$ cat config.mk
export PLATFORM = ihp-sg13g2
export DESIGN_NAME = ghost_chase_ai
export DESIGN_NICKNAME = d
export VERILOG_FILES = /design/src/rtl/ghost_chase_ai.sv
export SDC_FILE = /design/constraint.sdc
export NUM_CORES = 1
export LEC_CHECK = 0
export BUFFER_PORTS_ARGS = -buffer_cell sg13g2_buf_2
export CELL_PAD_IN_SITES_DETAIL_PLACEMENT = 0
export CELL_PAD_IN_SITES_GLOBAL_PLACEMENT = 1
export CORE_AREA = 18 18 283 286
export DETAILED_ROUTE_END_ITERATION = 10
export DIE_AREA = 0 0 301 304
export PLACE_DENSITY_LB_ADDON = 0.12
export SLEW_MARGIN = 15
export SYNTH_ARGS = -nofsm -noshare
export SYNTH_HDL_FRONTEND = slang
export SYNTH_SLANG_ARGS = --single-unit
$ cat constraint.sdc
create_clock -name clk -period 4.65 [get_ports clk]
set_input_delay 0.465 -clock clk [delete_from_list [all_inputs] [get_ports clk]]
set_output_delay 0.465 -clock clk [all_outputs]
set_load 0.005 [all_outputs]
$ cat src/rtl/ghost_chase_ai.sv
// Autonomous ghost steering: periodically scores the four neighbouring tiles against
// a scatter corner or the player's tile and holds the winner on active-low w/a/s/d.
`ifndef WIDTH
`define WIDTH 640
`endif
`ifndef HEIGHT
`define HEIGHT 480
`endif
`ifndef TILE_SIZE
`define TILE_SIZE 20
`endif
`ifndef TILE_COL_NUM
`define TILE_COL_NUM 32
`endif
`ifndef TILE_ROW_NUM
`define TILE_ROW_NUM 24
`endif
`ifndef WIDTH_LOG2
`define WIDTH_LOG2 10
`endif
`ifndef DIR_UP
`define DIR_UP 2'd0
`endif
`ifndef DIR_DOWN
`define DIR_DOWN 2'd1
`endif
`ifndef DIR_LEFT
`define DIR_LEFT 2'd2
`endif
`ifndef DIR_RIGHT
`define DIR_RIGHT 2'd3
`endif

// state      | meaning
// S_IDLE     | waiting for decision-counter terminal count
// S_UP       | score up probe (target and ghost position latched on entry)
// S_LEFT     | score left probe
// S_DOWN     | score down probe
// S_RIGHT    | score right probe
// S_COMMIT   | drive winner (or dead-end reverse) onto request lines
module ghost_chase_ai #(
    parameter int DECIDE_PERIOD     = 20,
    parameter int PROBE             = 20,
    parameter int SCATTER_TX        = 0,
    parameter int SCATTER_TY        = 0,
    parameter int SCATTER_DECISIONS = 7,
    parameter int CHASE_DECISIONS   = 20,
    parameter int BOUNDARY_X0       = 0,
    parameter int BOUNDARY_X1       = 620,
    parameter int BOUNDARY_Y0       = 0,
    parameter int BOUNDARY_Y1       = 460
) (
    input  logic                                       clk,
    input  logic                                       reset,
    input  logic                                       enable,
    input  logic [`WIDTH_LOG2-1:0]                     x,
    input  logic [$clog2(`HEIGHT)-1:0]                 y,
    input  logic [`WIDTH_LOG2-1:0]                     player_x,
    input  logic [`WIDTH_LOG2-1:0]                     player_y,
    input  logic [`TILE_ROW_NUM*`TILE_COL_NUM-1:0]     tilemap_walls,
    output logic                                       w,
    output logic                                       a,
    output logic                                       s,
    output logic                                       d,
    output logic [1:0]                                 ghost_direction,
    output logic                                       chase_mode
);

    localparam int XW     = `WIDTH_LOG2;
    localparam int YW     = $clog2(`HEIGHT);
    localparam int PW     = XW + 2;
    localparam int TW     = 6;
    localparam int NT     = `TILE_ROW_NUM * `TILE_COL_NUM;
    localparam int IW     = $clog2(NT);
    localparam int CW     = $clog2(DECIDE_PERIOD);
    localparam int MC_MAX = (CHASE_DECISIONS > SCATTER_DECISIONS) ? CHASE_DECISIONS : SCATTER_DECISIONS;
    localparam int MW     = $clog2(MC_MAX + 1);

    localparam logic [2:0] S_IDLE   = 3'd0;
    localparam logic [2:0] S_UP     = 3'd1;
    localparam logic [2:0] S_LEFT   = 3'd2;
    localparam logic [2:0] S_DOWN   = 3'd3;
    localparam logic [2:0] S_RIGHT  = 3'd4;
    localparam logic [2:0] S_COMMIT = 3'd5;

    logic [2:0]    state_q, state_d;
    logic [CW-1:0] cnt_q, cnt_d;
    logic [XW-1:0] lx_q, lx_d;
    logic [YW-1:0] ly_q, ly_d;
    logic [TW-1:0] tx_q, tx_d, ty_q, ty_d;
    logic [6:0]    best_q, best_d;
    logic          found_q, found_d;
    logic [1:0]    best_dir_q, best_dir_d;
    logic [3:0]    raw_ok_q, raw_ok_d;
    logic [3:0]    req_q, req_d;
    logic [1:0]    dir_q, dir_d;
    logic          chase_q, chase_d;
    logic [MW-1:0] mode_cnt_q, mode_cnt_d;

    logic [1:0]    cand_dir, rev_dir;
    logic [PW-1:0] px, py;
    logic          under, in_b, wall, ok, elig;
    logic [TW-1:0] pcol, prow;
    logic [IW-1:0] widx;
    logic [6:0]    score;
    logic [MW-1:0] mode_inc;
    logic          tc;

    function automatic logic [TW-1:0] absdiff(input logic [TW-1:0] p, input logic [TW-1:0] q);
        return (p >= q) ? p - q : q - p;
    endfunction

    assign rev_dir = {dir_q[1], ~dir_q[0]};

    always_comb begin
        cand_dir = `DIR_UP;
        case (state_q)
            S_LEFT:  cand_dir = `DIR_LEFT;
            S_DOWN:  cand_dir = `DIR_DOWN;
            S_RIGHT: cand_dir = `DIR_RIGHT;
            default: cand_dir = `DIR_UP;
        endcase
    end

    // One shared probe datapath, steered by the state's candidate direction.
    always_comb begin
        px    = PW'(lx_q);
        py    = PW'(ly_q);
        under = 1'b0;
        case (cand_dir)
            `DIR_UP: begin
                under = PW'(ly_q) < PW'(PROBE);
                py    = PW'(ly_q) - PW'(PROBE);
            end
            `DIR_LEFT: begin
                under = PW'(lx_q) < PW'(PROBE);
                px    = PW'(lx_q) - PW'(PROBE);
            end
            `DIR_DOWN:  py = PW'(ly_q) + PW'(PROBE);
            default:    px = PW'(lx_q) + PW'(PROBE);
        endcase
        in_b  = (int'(px) >= BOUNDARY_X0) && (int'(px) <= BOUNDARY_X1) &&
                (int'(py) >= BOUNDARY_Y0) && (int'(py) <= BOUNDARY_Y1);
        pcol  = TW'(px / PW'(`TILE_SIZE));
        prow  = TW'(py / PW'(`TILE_SIZE));
        widx  = IW'(int'(prow) * (`WIDTH / `TILE_SIZE) + int'(pcol));
        wall  = in_b ? tilemap_walls[widx] : 1'b0;
        ok    = !under && in_b && !wall;
        elig  = ok && (cand_dir != rev_dir);
        score = 7'(absdiff(pcol, tx_q)) + 7'(absdiff(prow, ty_q));
    end

    always_comb begin
        state_d    = state_q;
        lx_d       = lx_q;
        ly_d       = ly_q;
        tx_d       = tx_q;
        ty_d       = ty_q;
        best_d     = best_q;
        found_d    = found_q;
        best_dir_d = best_dir_q;
        raw_ok_d   = raw_ok_q;
        req_d      = req_q;
        dir_d      = dir_q;
        chase_d    = chase_q;
        mode_cnt_d = mode_cnt_q;
        mode_inc   = mode_cnt_q + 1'b1;
        tc         = (cnt_q == CW'(DECIDE_PERIOD - 1));
        cnt_d      = tc ? '0 : cnt_q + 1'b1;

        if (!enable) begin
            state_d = S_IDLE;
            req_d   = 4'b1111;
        end else begin
            case (state_q)
                S_IDLE: begin
                    if (tc) begin
                        state_d  = S_UP;
                        lx_d     = x;
                        ly_d     = y;
                        found_d  = 1'b0;
                        best_d   = 7'h7f;
                        raw_ok_d = 4'b0000;
                        if (chase_q) begin
                            tx_d = TW'(player_x / XW'(`TILE_SIZE));
                            ty_d = TW'(player_y / XW'(`TILE_SIZE));
                        end else begin
                            tx_d = TW'(SCATTER_TX);
                            ty_d = TW'(SCATTER_TY);
                        end
                    end
                end
                S_UP, S_LEFT, S_DOWN, S_RIGHT: begin
                    raw_ok_d[cand_dir] = ok;
                    // Strictly-lower replacement gives the up > left > down > right tie order.
                    if (elig && (!found_q || score < best_q)) begin
                        found_d    = 1'b1;
                        best_d     = score;
                        best_dir_d = cand_dir;
                    end
                    state_d = state_q + 3'd1;
                end
                S_COMMIT: begin
                    state_d = S_IDLE;
                    if (found_q) begin
                        req_d = ~(4'b0001 << best_dir_q);
                        dir_d = best_dir_q;
                    end else if (raw_ok_q[rev_dir]) begin
                        req_d = ~(4'b0001 << rev_dir);
                        dir_d = rev_dir;
                    end else begin
                        req_d = 4'b1111;
                    end
                    if (mode_inc == (chase_q ? MW'(CHASE_DECISIONS) : MW'(SCATTER_DECISIONS))) begin
                        chase_d    = ~chase_q;
                        mode_cnt_d = '0;
                    end else begin
                        mode_cnt_d = mode_inc;
                    end
                end
                default: state_d = S_IDLE;
            endcase
        end
    end

    always_ff @(posedge clk) begin
        if (!reset) begin
            state_q    <= S_IDLE;
            cnt_q      <= '0;
            lx_q       <= '0;
            ly_q       <= '0;
            tx_q       <= '0;
            ty_q       <= '0;
            best_q     <= 7'h7f;
            found_q    <= 1'b0;
            best_dir_q <= `DIR_UP;
            raw_ok_q   <= 4'b0000;
            req_q      <= 4'b1111;
            dir_q      <= `DIR_LEFT;
            chase_q    <= 1'b0;
            mode_cnt_q <= '0;
        end else begin
            state_q    <= state_d;
            cnt_q      <= cnt_d;
            lx_q       <= lx_d;
            ly_q       <= ly_d;
            tx_q       <= tx_d;
            ty_q       <= ty_d;
            best_q     <= best_d;
            found_q    <= found_d;
            best_dir_q <= best_dir_d;
            raw_ok_q   <= raw_ok_d;
            req_q      <= req_d;
            dir_q      <= dir_d;
            chase_q    <= chase_d;
            mode_cnt_q <= mode_cnt_d;
        end
    end

    assign w               = req_q[`DIR_UP];
    assign a               = req_q[`DIR_LEFT];
    assign s               = req_q[`DIR_DOWN];
    assign d               = req_q[`DIR_RIGHT];
    assign ghost_direction = dir_q;
    assign chase_mode      = chase_q;

endmodule

# [After elaboration in Yosys (flattened, before gate mapping)]
# Cells that the tools add are included.
# W data, S select, Z words.
[op_classes] addsub=13 div=4 order_cmp=11 n_eq_ne=12 shift=2 muxes=32 n_bitwise=5 n_reduce_logical=26
[ops] cell="$pmux W12 S2" count=2
[ops] cell="$div A12 B5 Y12 const B" count=2
[ops] cell="$mux W6" count=4
[ops] cell="$sub A6 B6 Y6" count=4
[ops] cell="$div A10 B5 Y10 const B" count=2
[ops] cell="$reduce_and A3 Y1" count=6
[ops] cell="$mux W7" count=2
[ops] cell="$pmux W7 S2" count=1
[ops] cell="$ge A6 B6 Y1" count=2
[ops] cell="$le A12 B10 Y1 const B" count=1
[ops] cell="$le A12 B9 Y1 const B" count=1
[ops] cell="$mux W4" count=3
[ops] cell="$add A10 B5 Y11 const B" count=1
[ops] cell="$lt A10 B11 Y1 const B" count=1
[ops] cell="$sub A10 B5 Y11 const B" count=1
[ops] cell="$add A10 B6 Y10" count=1
[ops] cell="$add A5 B1 Y5 const B" count=2
[ops] cell="$add A9 B5 Y10 const B" count=1
[ops] cell="$bmux W1 S10" count=1
[ops] cell="$lt A10 B5 Y1 const B" count=1
[ops] cell="$mux W5" count=2
[ops] cell="$sub A9 B5 Y10 const B" count=1
[ops] cell="$lt A9 B5 Y1 const B" count=1
[ops] cell="$not A4 Y4" count=2
[ops] cell="36 further kinds" count=60
[totals] register_bits=65 input_bits=810 out_inout_bits=7 word_cells=120

# [Depth between registers and ports, before layout]
# Gate-level depths: netlist (run 1).
[depth] depth_word=16 mapped_depth=34 ltp_nobuf=21

# [Worst setup path after synthesis (run 1)]
# No wires, ideal clock.
[synth_timing] path_type="register -> register" from="reg state_q[2]" to="reg best_q[0]" setup_ns=0.122 t_arrival_ns=3.932 required_ns=4.528 path_slack_ns=0.596 path_stages_with_launch=35 path_buffers=13 synth_period_minus_slack_ns=4.054 cell_sequence="dfrbpq_1 > buf_16 > nor2b_2 > buf_8 > a21oi_2 > a221oi_1 > or2_1 > buf_4 > a221oi_1 > o21ai_1 > buf_4 > nand4_1 > buf_4 > and2_1 > buf_4 > or3_1 > buf_4 > or4_1 > buf_2 > and2_1 > a221oi_1 > buf_4 > xnor2_1 > a221oi_1 > a221oi_1 > buf_4 > a22oi_1 > nor3_2 > buf_8 > mux2_1 > nand4_1 > buf_4 > o21ai_1 > buf_8 > mux2_1"
[synth_between] elab_chain_cells=16 elab_cells_between_ends=47 classes_between="6 x add/sub; 2 x div; 5 x order compare; 9 x eq/ne; 11 x mux; 14 x reduce/logical"
[synth_lines] item="start: declaration" line_no="86" rtl="logic [2:0] state_q, state_d;"
[synth_lines] item="start signal: assignment" line_no="243" rtl="state_q <= state_d;"
[synth_lines] item="$eq A3 B3 Y1 / $eq A3 B2 Y1 (equally long branches)" line_no="117, 175"
[synth_lines] item="$pmux W2 S3" line_no="117" rtl="case (state_q)"
[synth_lines] item="$eq A2 B1 Y1 / $logic_not A2 Y1 (equally long branches)" line_no="130" rtl="case (cand_dir)"
[synth_lines] item="$reduce_or A2 Y1 (no source line)"
[synth_lines] item="$pmux W12 S2" line_no="130"
[synth_lines] item="$div A12 B5 Y12" line_no="144" rtl="pcol = TW'(px / PW'(`TILE_SIZE));"
[synth_lines] item="$add A10 B6 Y10" line_no="146" rtl="widx = IW'(int'(prow) * (`WIDTH / `TILE_SIZE) + int'(pcol));"
[synth_lines] item="$bmux W1 S10" line_no="147" rtl="wall = in_b ? tilemap_walls[widx] : 1'b0;"
[synth_lines] item="$mux W1 (not written as such)" line_no="147"
[synth_lines] item="$mux W1" line_no="147"
[synth_lines] item="$logic_not A1 Y1" line_no="148" rtl="ok = !under && in_b && !wall;"
[synth_lines] item="$logic_and A1 B1 Y1" line_no="148"
[synth_lines] item="$logic_and A1 B1 Y1" line_no="149" rtl="elig = ok && (cand_dir != rev_dir);"
[synth_lines] item="$logic_and A1 B1 Y1" line_no="196" rtl="if (elig && (!found_q || score < best_q)) begin"
[synth_lines] item="$ne A2 B2 Y1 (no source line)"
[synth_lines] item="$reduce_and A4 Y1 (no source line)"
[synth_lines] item="end signal: assignment" line_no="249" rtl="best_q <= best_d;"
[synth_lines] item="end: declaration" line_no="91" rtl="logic [6:0] best_q, best_d;"
# Parallel ways exist; a longest one is shown, timed or not. The select of a mux whose other input is x is not followed.
# A chain may end at the register's enable or synchronous reset.

# [Worst setup path after layout (run 1)]
[layout_timing] from="reg state_q[1]" to="reg best_q[4]"
# Same word-level chain as after synthesis.

==> metrics.cfg, run 1 <==
[outcome]
status=finished, violations left
violations=max-fanout violations

[flow_run]
max_cap_viol_count=0

[worst_setup_path]
cp_slowest_stage_delay_ns=0.25
cp_slowest_cell=o21ai_1
worst_ep_arrival_time_ns=4.56
cp-end-kind=flip-flop
crit_family=simple AND/OR/NAND/NOR gates
crit_path_frequent_cell=buf_1
worstPathRequired_ns=4.83
start_kind=flip-flop
critical_path_class=reg -> reg
path_max_fanout=8
cp_num_buf_inv=8

[synth]
ys_top_cells_by_area=mux4_1, dfrbpq_1, mux2_1, o21ai_1, nor2_1
seq_area_frac_synth_pct=12.09
synth_top_area_share_pct=32.11
ys_warn_count=1
yosys.area.top_type=mux4_1
ys_types=44
syn-cell-area_mm2=0.02635
syn_area_per_cell_um2=15.34
synth_cells=1717
synth_seq_cells=65

[sta]
tightest_slew_ns=0.6302
hold_viol=0
setup_ws_ns=0.2736
timing.final.crit_share_pct=94.12
drv_fanout=1
fmax_mhz=228.5
max_slew_margin_pct=74.87
slew_violations=0
clock_skew_ns=0.01065
setup_viol_count_final=0
period_needed_ns=4.376

[route]
drt.antenna.violating_nets=0
first_iter_violations=1219
viasPerCell=6.749
wl_per_cell_um=41.86
post-route-drc-count=0
wl_um=110900
dr_total_vias=17879
drt_first_pass_iters=5

[clocking]
clkSinkCount=65
worstSkewPairLatency_ns=0.30
path_clk_slew_ns=0.03
cts_tree=done
cts_made_buffers=17
cts_buffer_depth=2
clock-root-buffer=buf_8
ctsHoldBuffers=0
htree_num_levels=4

[global_route]
grt_usage_pct=15.06
grt_pass1_wl_um=152000
grt_max_degree=17
antenna_found_initial=0
overflow=0
grt_pass1_vias=17912

[place]
dp_slack_ns=-0.04849
place.gp.congestion=0.7453
post-dp-hpwl_um=98410
placed_area_mm2=0.03377
portBuffers=812

[cells_and_area]
area_growth_syn_to_layout_pct=32.56
seqCellArea_mm2=0.003188
drive_gt1_share_pct=36.01
multiInputGateArea_mm2=0.02030
num-fill-cells=4266
nets=3446
final_area_mm2=0.03492
diodes=0

[floorplanning]
num_io_pins=817
tap-cell-count=0
row_count=70
die_area_mm2=0.09150
coreArea_mm2=0.06998
fp.dieW_um=301
dieHeight_um=304
initial_core_util_pct=37.65

[power_and_ir_drop]
p_leak_nw=2390
pwr_density_cell_mw_per_mm2=55.71
peakVddDrop_uv=5178
p_total_w=0.001946

[hold_path]
hp-class=reg -> reg

-- what timing repair did --
action | CTS | global route
endpoints found under the setup margin | 9 | 10
setup buffers | 2 | 26
pin swaps | 1 | 20
gates resized for setup | 1 | 29
-- per-stage QoR --
step,instances,setup TNS (ns),hold WS (ns),utilization (%)
4_1_cts,2623,0,0.2984,49.48
3_5_place_dp,2589,-0.2380,0.2899,48.26
6_report,2649,0,0.2965,49.90
2_1_floorplan,1781,0,0.2888,-
3_3_place_gp,2587,0,0.2867,48.23
5_1_grt,2649,-0.1578,0.3147,49.90
-- metal layers --
layer	up-vias	routed length, µm	track usage, %	part of all wire (%)
Metal2	8600	52550	34.78	47
Metal1	8525	-	-	-
Metal5	-	153	0	0.14
Metal3	739	52420	25.66	47
Metal4	15	5770	0.6119	5.2
-- final cells by class --
type	instances	share of cell area [%]
clock inverters	15	0.2338
inverters	63	0.9975
flip-flops and latches	65	9.128
tie cells	65	1.351
clock buffers	17	2.146
repair buffers	1081	28.02
multi-input cells	1343	58.12
-- cells by family (layout without fill, tap and decap cells) --
logic type,after synthesis,in the layout,share of synthesized area [%]
DFF,65,65,12.09
xor gates and xnor gates,42,42,2.314
other,1,65,0.02755
buffers and inverters,308,1176,11.03
AOI/OAI and AO/OA,376,376,15.10
and+or+nand+nor,613,613,21.14
muxes,312,312,38.31
-- synthesized netlist by cell type (all sizes together) --
master       count
nand4           32
inv             63
a21o            37
or3             16
xor2             8
o21ai          121
nor4            21
nand3           50
and3            28
tiehi            1
buf            244
nor3            41
and4             8
dlygate4sd1      1
dfrbpq          65
or2             25
a221oi          53
nand3b           9
mux4           222
mux2            90
nand2b          30
xnor2           34
a22oi           62
nor2b           32
nor2           143
or4              5
and2            53
a21oi          103
nand2          120
-- registers in the layout (all words and copies together), names as in the netlist --
signal,cells
best_dir_q,2
best_q,7
chase_mode,1
cnt_q,5
found_q,1
ghost_direction,2
lx_q,10
ly_q,9
mode_cnt_q,5
raw_ok_q,4
req_q,4
state_q,3
tx_q,6
ty_q,6
-- final timing paths --
kind	cells past startpoint	from	to	slack, ns
worst max-delay path	29	state_q[1]	best_q[4]	0.27
worst min-delay path	1	cnt_q[0]	cnt_q[0]	0.30
worst max register to register	29	state_q[1]	best_q[4]	0.27
worst min register to register	1	cnt_q[0]	cnt_q[0]	0.30
-- cell usage in the layout, fill, tap and decap left out, drive strengths merged, types with 8 or more instances in the layout --
| cell | count |
|---|---|
| and4 | 8 |
| inv | 78 |
| dfrbpq | 65 |
| xnor2 | 34 |
| and3 | 28 |
| nor2b | 32 |
| mux2 | 90 |
| nand2b | 30 |
| nor2 | 143 |
| a221oi | 53 |
| nand3 | 50 |
| a21oi | 103 |
| mux4 | 222 |
| buf | 1098 |
| xor2 | 8 |
| o21ai | 121 |
| nand3b | 9 |
| a21o | 37 |
| nor4 | 21 |
| or2 | 25 |
| and2 | 53 |
| nor3 | 41 |
| a22oi | 62 |
| nand2 | 120 |
| tiehi | 65 |
| nand4 | 32 |
| or3 | 16 |
-- report_power, final --
group          internal (W)  switching (W)  total, W
combinational      0.000280       0.000160  0.000440
sequential         0.000744     0.00000122  0.000746
clock              0.000524       0.000234  0.000760
Power figures use the tool's default switching activity.
==> run 2: changes to the inputs <==
--- a/config.mk
+++ b/config.mk
@@ -11,7 +11,7 @@
 export CORE_AREA = 18 18 283 286
 export DETAILED_ROUTE_END_ITERATION = 10
 export DIE_AREA = 0 0 301 304
-export PLACE_DENSITY_LB_ADDON = 0.12
+export PLACE_DENSITY = 0.81
 export SLEW_MARGIN = 15
 export SYNTH_ARGS = -nofsm -noshare
 export SYNTH_HDL_FRONTEND = slang
==> run 2 against run 1 <==
  * The run still ends with max-fanout violations unresolved
  * Register-to-register slack worse by 0.05 ns
  * Via count is 0.97% higher
  * Cell area increased by 1.1%
  * Clock skew grew 0.0058 ns
  * Total power decreased by 0.52%
==> metrics.cfg, run 2 (synthesis gave the netlist of run 1 again) <==
[outcome]
status=finished, violations left
violations=max-fanout violations

[route]
post-route-drc-count=0
drt_first_pass_iters=5
viasPerCell=6.739
first_iter_violations=1316
wl_um=107700
wl_per_cell_um=40.19
drt.antenna.violating_nets=0
dr_total_vias=18053

[worst_setup_path]
cp_slowest_stage_delay_ns=0.27
cp_slowest_cell=o21ai_1
rr_endpoint=best_dir_q[0]
worstPathRequired_ns=4.82
r2r-start=state_q[1]
cp-end-kind=flip-flop
rrSetupSlack_ns=0.22
crit_path_frequent_cell=buf_1
critical_path_class=reg -> reg
path_max_fanout=8
worst_ep_arrival_time_ns=4.60
start_kind=flip-flop
reg2reg_depth=32

[cells_and_area]
nets=3476
multiInputGateArea_mm2=0.02033
seqCellArea_mm2=0.003186
largest_reg_flops=10
drive_gt1_share_pct=35.98
mostFrequentLayoutCells=buf_2, mux4_1, buf_1
largestRegisters=lx_q (10), ly_q (9), best_q (7)
final_common_cell=buf_2
area_growth_syn_to_layout_pct=34.02
diodes=0
num-fill-cells=4129
regMostFlops=lx_q

[sta]
drv_fanout=1
clock_skew_ns=0.01649
tightest_slew_ns=0.5745
timing.hold.ws_ns=0.3081
hold_viol=0
setup_viol_count_final=0
fmax_mhz=225.8
period_needed_ns=4.428
timing.final.crit_share_pct=95.23
slew_violations=0
max_slew_margin_pct=77.09

[clocking]
ctsHoldBuffers=0
path_clk_slew_ns=0.03
cts_tree=done
htree_num_levels=4
cts_made_buffers=17
clkSinkCount=65
cts_buffer_depth=2
clock-root-buffer=buf_8
worstSkewPairLatency_ns=0.31

[global_route]
overflow=0
grt_pass1_wl_um=149400
grt_usage_pct=14.70
use_metal2_pct=36.35
use_metal3_pct=22.98
grt_max_degree=17
antenna_found_initial=0
gr-usage-metal4_pct=0.7269
grt_pass1_vias=17816
busiest_layer=Metal2

[hold_path]
min_to=cnt_q[0]
worstHoldStart=cnt_q[0]
holdPathStages=1
hp-class=reg -> reg

[floorplanning]
num_io_pins=817
tap-cell-count=0
dieHeight_um=304
row_count=70
initial_core_util_pct=37.65
die_area_mm2=0.09150
fp.dieW_um=301
coreArea_mm2=0.06998

[place]
post-dp-hpwl_um=95010
portBuffers=812
place.gp.congestion=0.8083

[flow_run]
max_cap_viol_count=0

[power_and_ir_drop]
p_leak_nw=2396
peakVddDrop_uv=3154
pwr_density_cell_mw_per_mm2=54.81
p_total_w=0.001935

==> run 2: changes by cell type in the layout (fill, tap and decap cells not counted), moves of 2 or more <==
cell / delta
buf_8: +8
buf_1: +21
a21oi_2: +2
nor4_1: -2
a21oi_1: -2
nor4_2: +2
==> run 2: repair_timing <==
action | in CTS | in global routing
setup buffers | 0 | 39
gates resized for setup | 0 | 33
setup endpoints to repair | 0 | 10
==> run 2: worst max-delay path: cells and delay by family (launching register included) <==
family,cells,cell delay [ns]
DFF,1,0.25
xor gates and xnor gates,1,0.09
and+or+nand+nor,8,0.99
buffers and inverters,12,1.30
AOI/OAI and AO/OA,11,1.66
==> run 2: worst max path at each step <==
stage                    start       endpoint  cells after the start
floorplan           state_q[2]      best_q[0]                     34
global placement    state_q[2]      best_q[2]                     25
detailed placement  state_q[2]      best_q[3]                     25
CTS                 state_q[2]      best_q[3]                     25
global route           lx_q[7]      best_q[3]                     29
finish              state_q[1]  best_dir_q[0]                     32
==> run 2: report_power, final <==
group          internal [W]  switching, W
registers          0.000744    0.00000135
logic              0.000280      0.000156
clock network      0.000524      0.000227
==> run 2: metrics by stage <==
stage | util [%] | std cells | setup WS [ns] | TNS, ns | area, µm²
after floorplan | - | 1781 | 0.5961 | 0 | 26810
after global placement | 48.62 | 2608 | 0.1447 | 0 | 34020
after detailed placement | 48.62 | 2608 | 0.04867 | 0 | 34020
after CTS | 49.80 | 2640 | 0.01088 | 0 | 34850
after global routing | 50.45 | 2679 | -0.07485 | -0.5989 | 35310
final | 50.45 | 2679 | 0.2218 | 0 | 35310
==> run 2: final cells by class <==
| cell class | count | share of cell area, % |
|---|---|---|
| inverter | 63 | 0.9815 |
| timing repair buffer | 1111 | 28.73 |
| sequential | 65 | 9.024 |
| multi-input combinational | 1343 | 57.58 |
| clock buffer | 17 | 2.122 |
| tie | 65 | 1.336 |
| clock inverter | 15 | 0.2312 |
==> run 2: metal layers <==
layer	up-vias	routed length, µm
Metal5	-	64
Metal4	10	6433
Metal3	792	46460
Metal2	8639	54730
Metal1	8612	-
==> run 3: changes to the inputs <==
--- a/config.mk
+++ b/config.mk
@@ -12,6 +12,7 @@
 export DETAILED_ROUTE_END_ITERATION = 10
 export DIE_AREA = 0 0 301 304
 export PLACE_DENSITY = 0.81
+export REMOVE_ABC_BUFFERS = 1
 export SLEW_MARGIN = 15
 export SYNTH_ARGS = -nofsm -noshare
 export SYNTH_HDL_FRONTEND = slang
==> run 3 against run 2 <==
  * The run still ends with max-fanout violations unresolved
  * Cell count increased by 0.26%
  * Clock power about the same
  * Largest power group unchanged
  * Global-route usage decreased by 0.14 points
==> metrics.cfg, run 3 (synthesis gave the netlist of run 1 again) <==
[hold_path]
worstHoldStart=cnt_q[0]
min_to=cnt_q[0]
holdPathStages=1
hp-class=reg -> reg

[place]
post-dp-hpwl_um=94510
portBuffers=812
place.gp.congestion=0.8333

[route]
viasPerCell=6.793
dr_total_vias=18247
wl_metal3_um=47600
wl_um=107300
post-route-drc-count=0
wl_metal2_um=52840
first_iter_violations=1290
drt.antenna.violating_nets=0
dr_wl_metal4_um=6516
wl_per_cell_um=39.94
drt_first_pass_iters=5

[clocking]
cts_tree=done
clkSinkCount=65
clock-root-buffer=buf_8
ctsHoldBuffers=0
worstSkewPairLatency_ns=0.30
path_clk_slew_ns=0.03
cts_buffer_depth=2
cts_made_buffers=17
htree_num_levels=4

[floorplanning]
tap-cell-count=0
coreArea_mm2=0.06998
row_count=70
num_io_pins=817
die_area_mm2=0.09150
dieHeight_um=304
fp.dieW_um=301
initial_core_util_pct=37.65

[sta]
setup_viol_count_final=0
drv_fanout=1
fmax_mhz=224.7
timing.final.crit_share_pct=95.71
clock_skew_ns=0.007029
hold_viol=0
period_needed_ns=4.450
slew_violations=0
tightest_slew_ns=0.7005
max_slew_margin_pct=72.06

[cells_and_area]
drive_gt1_share_pct=36.63
mostFrequentLayoutCells=buf_2, mux4_1, buf_1
final_core_util_pct=50.48
nets=3483
largestRegisters=lx_q (10), ly_q (9), best_q (7)
diodes=0
final_common_cell=buf_2
regMostFlops=lx_q
largest_reg_flops=10
area_growth_syn_to_layout_pct=34.08

[power_and_ir_drop]
p_total_w=0.001934
peakVddDrop_uv=2955
p_leak_nw=2395
pwr_density_cell_mw_per_mm2=54.75

[worst_setup_path]
path_max_fanout=7
critical_path_class=reg -> reg
worst_ep_arrival_time_ns=4.60
worstPathRequired_ns=4.80
rrSetupSlack_ns=0.20
r2r-start=state_q[1]
reg2reg_depth=25
rr_endpoint=best_dir_q[1]
cp-end-kind=flip-flop
start_kind=flip-flop

[global_route]
grt_pass1_wl_um=149300
grt_pass1_vias=17958
antenna_found_initial=0
overflow=0
grt_usage_pct=14.57
grt_max_degree=17

[outcome]
violations=max-fanout violations
status=finished, violations left

[flow_run]
max_cap_viol_count=0

-- run 3: changes by cell type in the layout (fill, tap and decap cells not counted), moves of 3 or more --
cell / previous run / this run
buf_8: 27 / 17
buf_4: 13 / 22
buf_2: 860 / 867
and2_1: 52 / 49
and2_2: 1 / 4
-- run 3: metrics by stage --
stage | hold WS [ns] | TNS (ns) | area, µm² | instances | setup WS (ns)
after global routing | 0.3160 | -0.6423 | 35320 | 2686 | -0.08082
after floorplan | 0.2704 | -94.69 | 24250 | 1536 | -7.154
after global placement | 0.2889 | -0.1793 | 33710 | 2585 | -0.02806
final | 0.3006 | 0 | 35320 | 2686 | 0.1996
after CTS | 0.2974 | 0 | 34590 | 2622 | 0.005619
after detailed placement | 0.2897 | -1.272 | 33720 | 2586 | -0.1418
-- run 3: cell type report --
class,count,area [µm²]
tie cells,65,471.7
fillers,4138,34660
inverters,63,346.6
flip-flops and latches,65,3190
multi-input cells,1343,20380
repair buffers,1118,10110
clock inverters,15,81.65
clock buffers,17,749.3
-- run 3: repair_timing --
item / 4_1_cts / 5_1_grt
setup buffers: 4 / 65
setup endpoints to repair: 10 / 10
pin swaps: 2 / 49
resized for setup: 0 / 60
hold endpoints to repair: 0 / 0
-- run 3: routing by layer --
metal	vias up	GRT usage (%)	part of all wire [%]
Metal5	-	0.1511	0.29
Metal4	12	0.7085	6.1
Metal3	815	23.41	44
Metal2	8803	35.06	49
Metal1	8617	-	-
-- run 3: power by group --
part           total, W  internal, W  switching, W
Sequential     0.000746     0.000744    0.00000127
Combinational  0.000436     0.000280      0.000155
Clock          0.000753     0.000524      0.000227
Total           0.00193      0.00155      0.000383
-- run 3: critical path, cell delays in order, from the launching register on --
cell and delay (ns):
dfrbpq_2 0.21, buf_8 0.09, nor2b_2 0.12, a21oi_2 0.17
a221oi_1 0.30, or2_2 0.20, a221oi_1 0.08, o21ai_1 0.22
buf_1 0.14, and4_1 0.22, or3_1 0.18, a221oi_1 0.14
or3_1 0.21, a221oi_1 0.27, or4_1 0.19, and3_2 0.17
nor2_2 0.05, a221oi_1 0.20, buf_2 0.15, nand2_2 0.06
a221oi_1 0.20, a21oi_1 0.12, a221oi_1 0.25, buf_1 0.16
o21ai_1 0.08, a221oi_1 0.12
-- run 3: worst max path at each step --
stage | from | endpoint | slack [ns] | cells after the start
global route | state_q[1] | best_q[6] | -0.08 | 25
CTS | state_q[0] | best_q[6] | 0.006 | 26
detailed placement | state_q[0] | best_q[6] | -0.14 | 26
floorplan | state_q[1] | best_q[0] | -7.15 | 20
finish | state_q[1] | best_dir_q[1] | 0.20 | 25
global placement | state_q[0] | best_q[5] | -0.03 | 25
